===== src/rtl/hazard_scoreboard.sv =====
// Hazard/bypass control: tracks in-flight writebacks per post-decode stage, drives decode stall and operand bypass selects.
// HAZARD_BYPASS_EN defined: forwarding with load-use/CSR stalls; undefined: full interlock, byp_sel tied to 0.
module hazard_scoreboard #(
    parameter int unsigned NUM_STAGES       = 3,
    parameter int unsigned NUM_SRC          = 2,
    parameter int unsigned REG_AW           = 5,
    parameter int unsigned LOAD_READY_STAGE = 1,
    localparam int unsigned SELW            = $clog2(NUM_STAGES + 1)
) (
    input  logic                       clk,
    input  logic                       reset,
    input  logic                       dec_valid,
    input  logic                       dec_kill,
    input  logic [REG_AW-1:0]          dec_rd,
    input  logic                       dec_rf_wen,
    input  logic                       dec_is_load,
    input  logic                       dec_is_csr,
    input  logic [NUM_SRC*REG_AW-1:0]  dec_rs_addr,
    input  logic [NUM_SRC-1:0]         dec_rs_oen,
    input  logic                       cmiss_stall,
    output logic                       dec_stall,
    output logic [NUM_SRC*SELW-1:0]    byp_sel,
    output logic [NUM_STAGES-1:0]      stage_busy
);

    typedef struct packed {
        logic              valid;
        logic [REG_AW-1:0] rd;
        logic              wen;
`ifdef HAZARD_BYPASS_EN
        logic              is_load;
`endif
        logic              is_csr;
    } entry_t;

    entry_t stage_q [NUM_STAGES];
    entry_t stage_d [NUM_STAGES];

    logic [NUM_SRC-1:0] hit;
    logic               hazard;
    logic               issue;

`ifndef HAZARD_BYPASS_EN
    logic        unused_load;
    int unsigned unused_lrs;
    assign unused_load = dec_is_load;
    assign unused_lrs  = LOAD_READY_STAGE;
`endif

    function automatic logic src_match(entry_t e, logic [REG_AW-1:0] rs);
        return e.valid & e.wen & (e.rd == rs) & (rs != '0);
    endfunction

    // Ascending scan with hit[] as the found flag: the first (youngest) match sticks.
    always_comb begin
        hit     = '0;
        hazard  = 1'b0;
        byp_sel = '0;
        for (int unsigned i = 0; i < NUM_SRC; i++) begin
            for (int unsigned k = 0; k < NUM_STAGES; k++) begin
                if (dec_rs_oen[i] && !hit[i] &&
                    src_match(stage_q[k], dec_rs_addr[i*REG_AW +: REG_AW])) begin
                    hit[i] = 1'b1;
`ifdef HAZARD_BYPASS_EN
                    if (!stage_q[k].is_load || k >= LOAD_READY_STAGE)
                        byp_sel[i*SELW +: SELW] = SELW'(k + 1);
                    else
                        hazard = 1'b1;
`else
                    hazard = 1'b1;
`endif
                end
            end
        end
    end

    assign dec_stall = dec_valid & ~dec_kill & (hazard | (stage_q[0].valid & stage_q[0].is_csr));
    assign issue     = dec_valid & ~dec_kill & ~dec_stall;

    always_comb begin
        for (int unsigned k = 0; k < NUM_STAGES; k++)
            stage_busy[k] = stage_q[k].valid & stage_q[k].wen;
    end

    always_comb begin
        stage_d = stage_q;
        if (!cmiss_stall) begin
            stage_d[0] = '0;
            if (issue) begin
                stage_d[0].valid   = 1'b1;
                stage_d[0].rd      = dec_rd;
                stage_d[0].wen     = dec_rf_wen;
`ifdef HAZARD_BYPASS_EN
                stage_d[0].is_load = dec_is_load;
`endif
                stage_d[0].is_csr  = dec_is_csr;
            end
            for (int unsigned k = 1; k < NUM_STAGES; k++)
                stage_d[k] = stage_q[k-1];
        end
    end

    always_ff @(posedge clk) begin
        if (reset) begin
            for (int unsigned k = 0; k < NUM_STAGES; k++)
                stage_q[k] <= '0;
        end else begin
            stage_q <= stage_d;
        end
    end

endmodule


===== config.mk =====
export PLATFORM = asap7
export DESIGN_NAME = hazard_scoreboard
export DESIGN_NICKNAME = d
export VERILOG_FILES = /design/src/rtl/hazard_scoreboard.sv
export SDC_FILE = /design/constraint.sdc
export NUM_CORES = 1
export LEC_CHECK = 0
export BUFFER_PORTS_ARGS = -buffer_cell BUFx2_ASAP7_75t_R
export CAP_MARGIN = 10
export CORE_UTILIZATION = 55
export CORNER = BC
export CTS_CLUSTER_SIZE = 16
export DETAILED_ROUTE_END_ITERATION = 7
export GPL_TIMING_DRIVEN = 0
export PLACE_DENSITY = 0.79
export SYNTH_ARGS = -nofsm -noshare
export SYNTH_HDL_FRONTEND = slang
export SYNTH_SLANG_ARGS = --single-unit

===== constraint.sdc =====
# times in ps, capacitances in fF
create_clock -name clk -period 240 [get_ports clk]
set_input_delay 36 -clock clk [delete_from_list [all_inputs] [get_ports clk]]
set_output_delay 36 -clock clk [all_outputs]
set_load 1 [all_outputs]

==> results.sh, run 1 <==
export IMPL_status="finished with violations"
export IMPL_violations="setup timing"
export IMPL_setup_viol=1
export IMPL_synth_area_um2=19.7
export IMPL_synth_top_area_frac=0.326
export IMPL_p_per_area_nw_per_um2=12300
export IMPL_largest_reg_flops=22
export IMPL_crit_chain="XOR2x2, AND4x1, AND3x1, OA31x2, OA211x2, BUFx3"
export IMPL_clockRootBuffer="BUFx2"
export IMPL_post_dp_hpwl_um=327
export IMPL_ys_ff_latch=22
export IMPL_final_cells=231
export IMPL_rows=21
export IMPL_diodes=0
export IMPL_layout_common_cells="BUFx2, NAND2x1, XOR2x2, INVx1"
export IMPL_route_m4_wl_um=44
export IMPL_postLayoutCellArea_um2=24.2
export IMPL_arrival_ps=215
export IMPL_gp_congestion=0.510
export IMPL_rsz0062_at_grt="yes"
export IMPL_clk_latency_ps=36
export IMPL_synth_area_leaders="DFFHQNx1, XOR2x2, OA211x2"
export IMPL_areaGrowthSynthToFinish_pct=23.1
export IMPL_final_util=0.719
export IMPL_fin_tns_setup_ps=-10.6
export IMPL_fin_skew_ps=3.25
export IMPL_required_ps=204
export IMPL_cp_slowest_cell="DFFHQNx2"
export IMPL_final_common_cell="BUFx2"
export IMPL_fillCellCount=173
export IMPL_finalMaxSlewViolations=0
export IMPL_max_freq_mhz=3990
export IMPL_syn_area_per_cell_um2=0.134
export IMPL_wire_per_inst_um=1.76
export IMPL_numCtsBuffers=3
export IMPL_port_buffers=26
export IMPL_start_util=0.584
export IMPL_synth_main_ff_cell="DFFHQNx1"
export IMPL_wl_m2_um=145
export IMPL_multi_input_comb_area_um2=11.7
export IMPL_end_kind="output port"
export IMPL_clk_pin_slew_ps=29
export IMPL_holdBufCountCts=0
export IMPL_synthCells=147
export IMPL_largest_register="stage_q"
export IMPL_die_w_um=7.98
export IMPL_cts_tree="built"
export IMPL_m3_length_um=201
export IMPL_grt_busiest_layer="M2"
export IMPL_cts_sinks=22
export IMPL_path_class="reg2out"
export IMPL_use_m3=0.160
export IMPL_top_regs="stage_q: 22 flops"
export IMPL_leakage_nw=16.3
export IMPL_fin_crit_sh=1.04
export IMPL_drtIter0Drc=43
export IMPL_synth_seq_area_share=0.326
export IMPL_num_vias=1512
export IMPL_r2r_cells=7
export IMPL_tightestPinTransition_ps=40.7
export IMPL_overflow=0
export IMPL_grt_total_usage=0.0803
export IMPL_die_h_um=7.98
export IMPL_critPathMaxFanout=5
export IMPL_power_total_mw=0.297
export IMPL_ys_types=24
export IMPL_htree_num_levels=1
export IMPL_irDropWorstVdd_mv=2.99
export IMPL_ys_async_sr_fraction=0
export IMPL_place_area_um2=22.9
export IMPL_hold_violations=0
export IMPL_grt_pass1_vias=1422
export IMPL_yosys_warnings=1
export IMPL_slowest_delay_ps=55
export IMPL_layout_nets=215
export IMPL_hold_class="in2reg"
export IMPL_slew_limit_headroom=0.873
export IMPL_grt_pass1_wl_um=663
export IMPL_drive_above_1_share=0.540
export IMPL_fin_ws_ps=-10.6
export IMPL_whs_path_depth=2
export IMPL_synth_top_cell_by_area="DFFHQNx1"
export IMPL_die_area_um2=63.7
export IMPL_grt_max_degree=13
export IMPL_worstSetupStartpointType="flip-flop"
export IMPL_regToRegSetupSlack_ps=40
export IMPL_ant_nets=0
export IMPL_io_pins=33
export IMPL_dp_cells=218
export IMPL_maxCapViolations=0
export IMPL_m2_usage=0.179
export IMPL_min_period_ps=251
export IMPL_vias_per_cell=6.55
export IMPL_first_pass_iters=4
export IMPL_clock_path_buffers=2
export IMPL_seq_area_um2=6.52
export IMPL_core_um2=33.7
export IMPL_post_route_drc_count=0
export IMPL_globalRoutem4Util=0.0241
export IMPL_routed_wl_um=406
area by class of cell:
| type | instances | area share |
|---|---|---|
| clock buffer | 4 | 0.0138 |
| sequential | 22 | 0.269 |
| tie | 4 | 0.00722 |
| multi-input combinational | 96 | 0.483 |
| tap | 42 | 0.0505 |
| timing repair buffer | 35 | 0.114 |
| inverter | 18 | 0.0325 |
| buffer | 10 | 0.0301 |
stage by stage:
stage	setup WS [ps]	hold WS, ps
finish	-10.6	9.35
detailed placement	19.1	49.4
global route	-15.7	7.69
floorplan	43.8	38.6
CTS	-14.9	9.28
global placement	20.7	47.6
layer usage:
metal | vias up | share of wire
M6 | 0 | 0
M2 | 807 | 0.36
M5 | 0 | 0.037
M4 | 17 | 0.11
M7 | - | 0
M1 | 576 | -
M3 | 112 | 0.50
final timing paths:
path,end,startpoint
setup reg to reg,stage_q[22],stage_q[10]
setup / recovery,dec_stall,stage_q[10]
hold / removal,stage_q[21],dec_rd[3]
hold reg to reg,stage_q[16],stage_q[16]
power by group:
group | switching (mW) | internal (mW) | leakage (nW)
Sequential | 0.00860 | 0.145 | 3.88
Clock | 0.0440 | 0.0271 | 0.217
Combinational | 0.0283 | 0.0439 | 12.2
synth_stat cells, types with 2 or more instances:
cell type  instances
AO32x1             8
OA21x2             3
XOR2x1             6
AND2x2             2
DFFHQNx1          22
NOR2x1             3
INVx1             18
AND4x1             8
BUFx2             10
OA211x2           15
OR4x1              2
NAND2x1           19
XOR2x2            18
OR2x2              3
cells by family after synthesis:
kind of cell           after synthesis  synth area share
AND/OR/NAND/NOR                     41             0.203
AO/OA/AOI/OAI                       31             0.192
buffers and inverters               28            0.0770
XOR/XNOR                            24             0.200
flip-flops                          22             0.326
other                                1           0.00222
worst max-delay path, delay by kind of cell, from the launching register on:
family	cells	cell delay (ps)
AO/OA/AOI/OAI	2	41
flip-flops	1	55
buffers and inverters	1	12
AND/OR/NAND/NOR	2	42
XOR/XNOR	1	28
repair_timing:
item | CTS | global route
setup endpoints to repair | 1 | 1
gates resized for setup | 4 | 4
setup buffers | 3 | 6
endpoints found under the hold margin | 0 | 0
pin swaps | 5 | 6
cloned | 0 | 0
No activity file was read; power rests on OpenSTA's default activity.
==> run 2, diff against run 1 <==
Settings changed: CELL_PAD_IN_SITES_DETAIL_PLACEMENT set to 1, CELL_PAD_IN_SITES_GLOBAL_PLACEMENT set to 2, CORE_UTILIZATION 55 to 35, PLACE_DENSITY 0.79 to 0.78.
==> run 2 against run 1 <==
Wire length grew 9.1%; fmax increased by 1.4%; the run still ends with setup timing unresolved; die area grew 42%; worst hold slack gained 0.84 ps; global-route usage shrank 1.7 points; sequential cell count is the same.
==> results.sh, run 2 (same netlist as run 1, synthesis figures left out) <==
export IMPL_maxCapViolations=0
export IMPL_p_per_area_nw_per_um2=11700
export IMPL_r2r_cells=7
export IMPL_wl_m2_um=176
export IMPL_ant_nets=0
export IMPL_crit_family="compound AO/OA/AOI/OAI gates"
export IMPL_rsz0062_at_grt="yes"
export IMPL_port_buffers=26
export IMPL_irDropWorstVdd_mv=2.05
export IMPL_fin_crit_sh=1.03
export IMPL_drtIter0Drc=67
export IMPL_rows=27
export IMPL_cp_slowest_cell="DFFHQNx1"
export IMPL_cp_depth=6
export IMPL_start_util=0.362
export IMPL_holdBufCountCts=0
export IMPL_status="finished with violations"
export IMPL_diodes=0
export IMPL_fillCellCount=368
export IMPL_dp_cells=230
export IMPL_fin_skew_ps=2.33
export IMPL_overflow=0
export IMPL_fin_ws_ps=-7.25
export IMPL_vias_per_cell=6.05
export IMPL_critPathMaxFanout=3
export IMPL_layout_common_cells="BUFx2, NAND2x1, DFFHQNx1, XOR2x2, INVx1"
export IMPL_clock_path_buffers=2
export IMPL_finalMaxSlewViolations=0
export IMPL_path_class="reg2out"
export IMPL_worstSetupStartpointType="flip-flop"
export IMPL_die_w_um=9.50
export IMPL_grt_max_degree=12
export IMPL_first_pass_iters=3
export IMPL_m3_length_um=222
export IMPL_tightestPinTransition_ps=43.0
export IMPL_die_h_um=9.50
export IMPL_grt_total_usage=0.0637
export IMPL_hold_violations=0
export IMPL_route_m4_wl_um=27
export IMPL_crit_chain="XOR2x2, AND4x1, AO32x1, AO221x2, OA211x2, BUFx3"
export IMPL_layout_nets=218
export IMPL_post_route_drc_count=0
export IMPL_arrival_ps=211
export IMPL_core_um2=54.3
export IMPL_hold_class="in2reg"
export IMPL_slowest_delay_ps=51
export IMPL_clockRootBuffer="BUFx2"
export IMPL_post_dp_hpwl_um=368
export IMPL_drive_above_1_share=0.524
export IMPL_final_cells=245
export IMPL_numCtsBuffers=3
export IMPL_leakage_nw=16.2
export IMPL_grt_pass1_wl_um=710
export IMPL_wire_per_inst_um=1.81
export IMPL_cts_tree="built"
export IMPL_min_period_ps=247
export IMPL_max_freq_mhz=4040
export IMPL_final_common_cell="BUFx2"
export IMPL_regToRegSetupSlack_ps=40
export IMPL_whs_path_depth=2
export IMPL_critPathBufInv=1
export IMPL_timing_hold_ws_ps=10.2
export IMPL_required_ps=204
export IMPL_end_kind="output port"
export IMPL_top_regs="stage_q: 22 flops"
export IMPL_routed_wl_um=443
export IMPL_clk_latency_ps=35
export IMPL_htree_num_levels=1
export IMPL_cts_sinks=22
export IMPL_grt_pass1_vias=1533
export IMPL_fin_tns_setup_ps=-7.25
export IMPL_largest_reg_flops=22
export IMPL_areaGrowthSynthToFinish_pct=25.0
export IMPL_largest_register="stage_q"
export IMPL_gp_congestion=0.506
export IMPL_clk_pin_slew_ps=28
export IMPL_io_pins=33
export IMPL_slew_limit_headroom=0.866
export IMPL_die_area_um2=90.2
export IMPL_violations="setup timing"
export IMPL_num_vias=1482
export IMPL_pre_cts_ws_ps=18.7
export IMPL_setup_viol=1
-- run 2: cell count changes in the layout (fill, tap and decap cells not counted) --
cell / before / now
BUFx3: 9 / 13
BUFx4f: 1 / 0
BUFx6f: 1 / 0
DFFHQNx1: 15 / 19
DFFHQNx2: 7 / 3
-- run 2: worst paths after layout --
path	startpoint	endpoint
worst max-delay path	stage_q[3]	dec_stall
worst min-delay path	dec_rd[1]	stage_q[19]
worst min register to register	stage_q[16]	stage_q[16]
worst max register to register	stage_q[3]	stage_q[17]
-- run 2: metrics by stage --
step	power [mW]	cell area (µm²)	util
after floorplan	0.208	19.8	-
after global placement	0.227	23.3	0.429
after detailed placement	0.228	23.3	0.429
after CTS	0.287	24.3	0.448
after global routing	0.295	24.6	0.453
final	0.287	24.6	0.453
-- run 2: layout make-up --
| type | instances | area, µm² | share of cell area |
|---|---|---|---|
| Multi-Input combinational cell | 96 | 11.7 | 0.476 |
| Inverter | 18 | 0.787 | 0.0320 |
| Tap cell | 54 | 1.57 | 0.0640 |
| Sequential cell | 22 | 6.46 | 0.262 |
| Timing Repair Buffer | 38 | 2.96 | 0.120 |
| Buffer | 10 | 0.729 | 0.0296 |
| Clock buffer | 3 | 0.219 | 0.00889 |
| Tie cell | 4 | 0.175 | 0.00711 |
-- run 2: per-layer routing --
layer / part of all wire / GRT usage
M7: 0 / 0
M6: 0 / 0
M5: 0.038 / 0.0187
M3: 0.50 / 0.135
M2: 0.40 / 0.131
M4: 0.061 / 0.0225
-- run 2: timing repair --
| action | 4_1_cts | 5_1_grt |
|---|---|---|
| endpoints found under the hold margin | 0 | 0 |
| endpoints found under the setup margin | 1 | 1 |
| pin swaps | 3 | 6 |
| setup buffers | 9 | 3 |
| gates resized for setup | 4 | 0 |
-- run 2: power by group --
part	switching (mW)	total (mW)	internal [mW]
combinational	0.0297	0.0752	0.0455
clock	0.0418	0.0590	0.0172
sequential	0.00798	0.153	0.145
-- run 2: worst reg2reg max path, delay by kind of cell, from the launching register on --
kind	cells	stage delay (ps)
AO/OA/AOI/OAI	3	69
AND/OR/NAND/NOR	2	36
XOR/XNOR	1	31
buffers and inverters	1	15
flip-flops	1	51
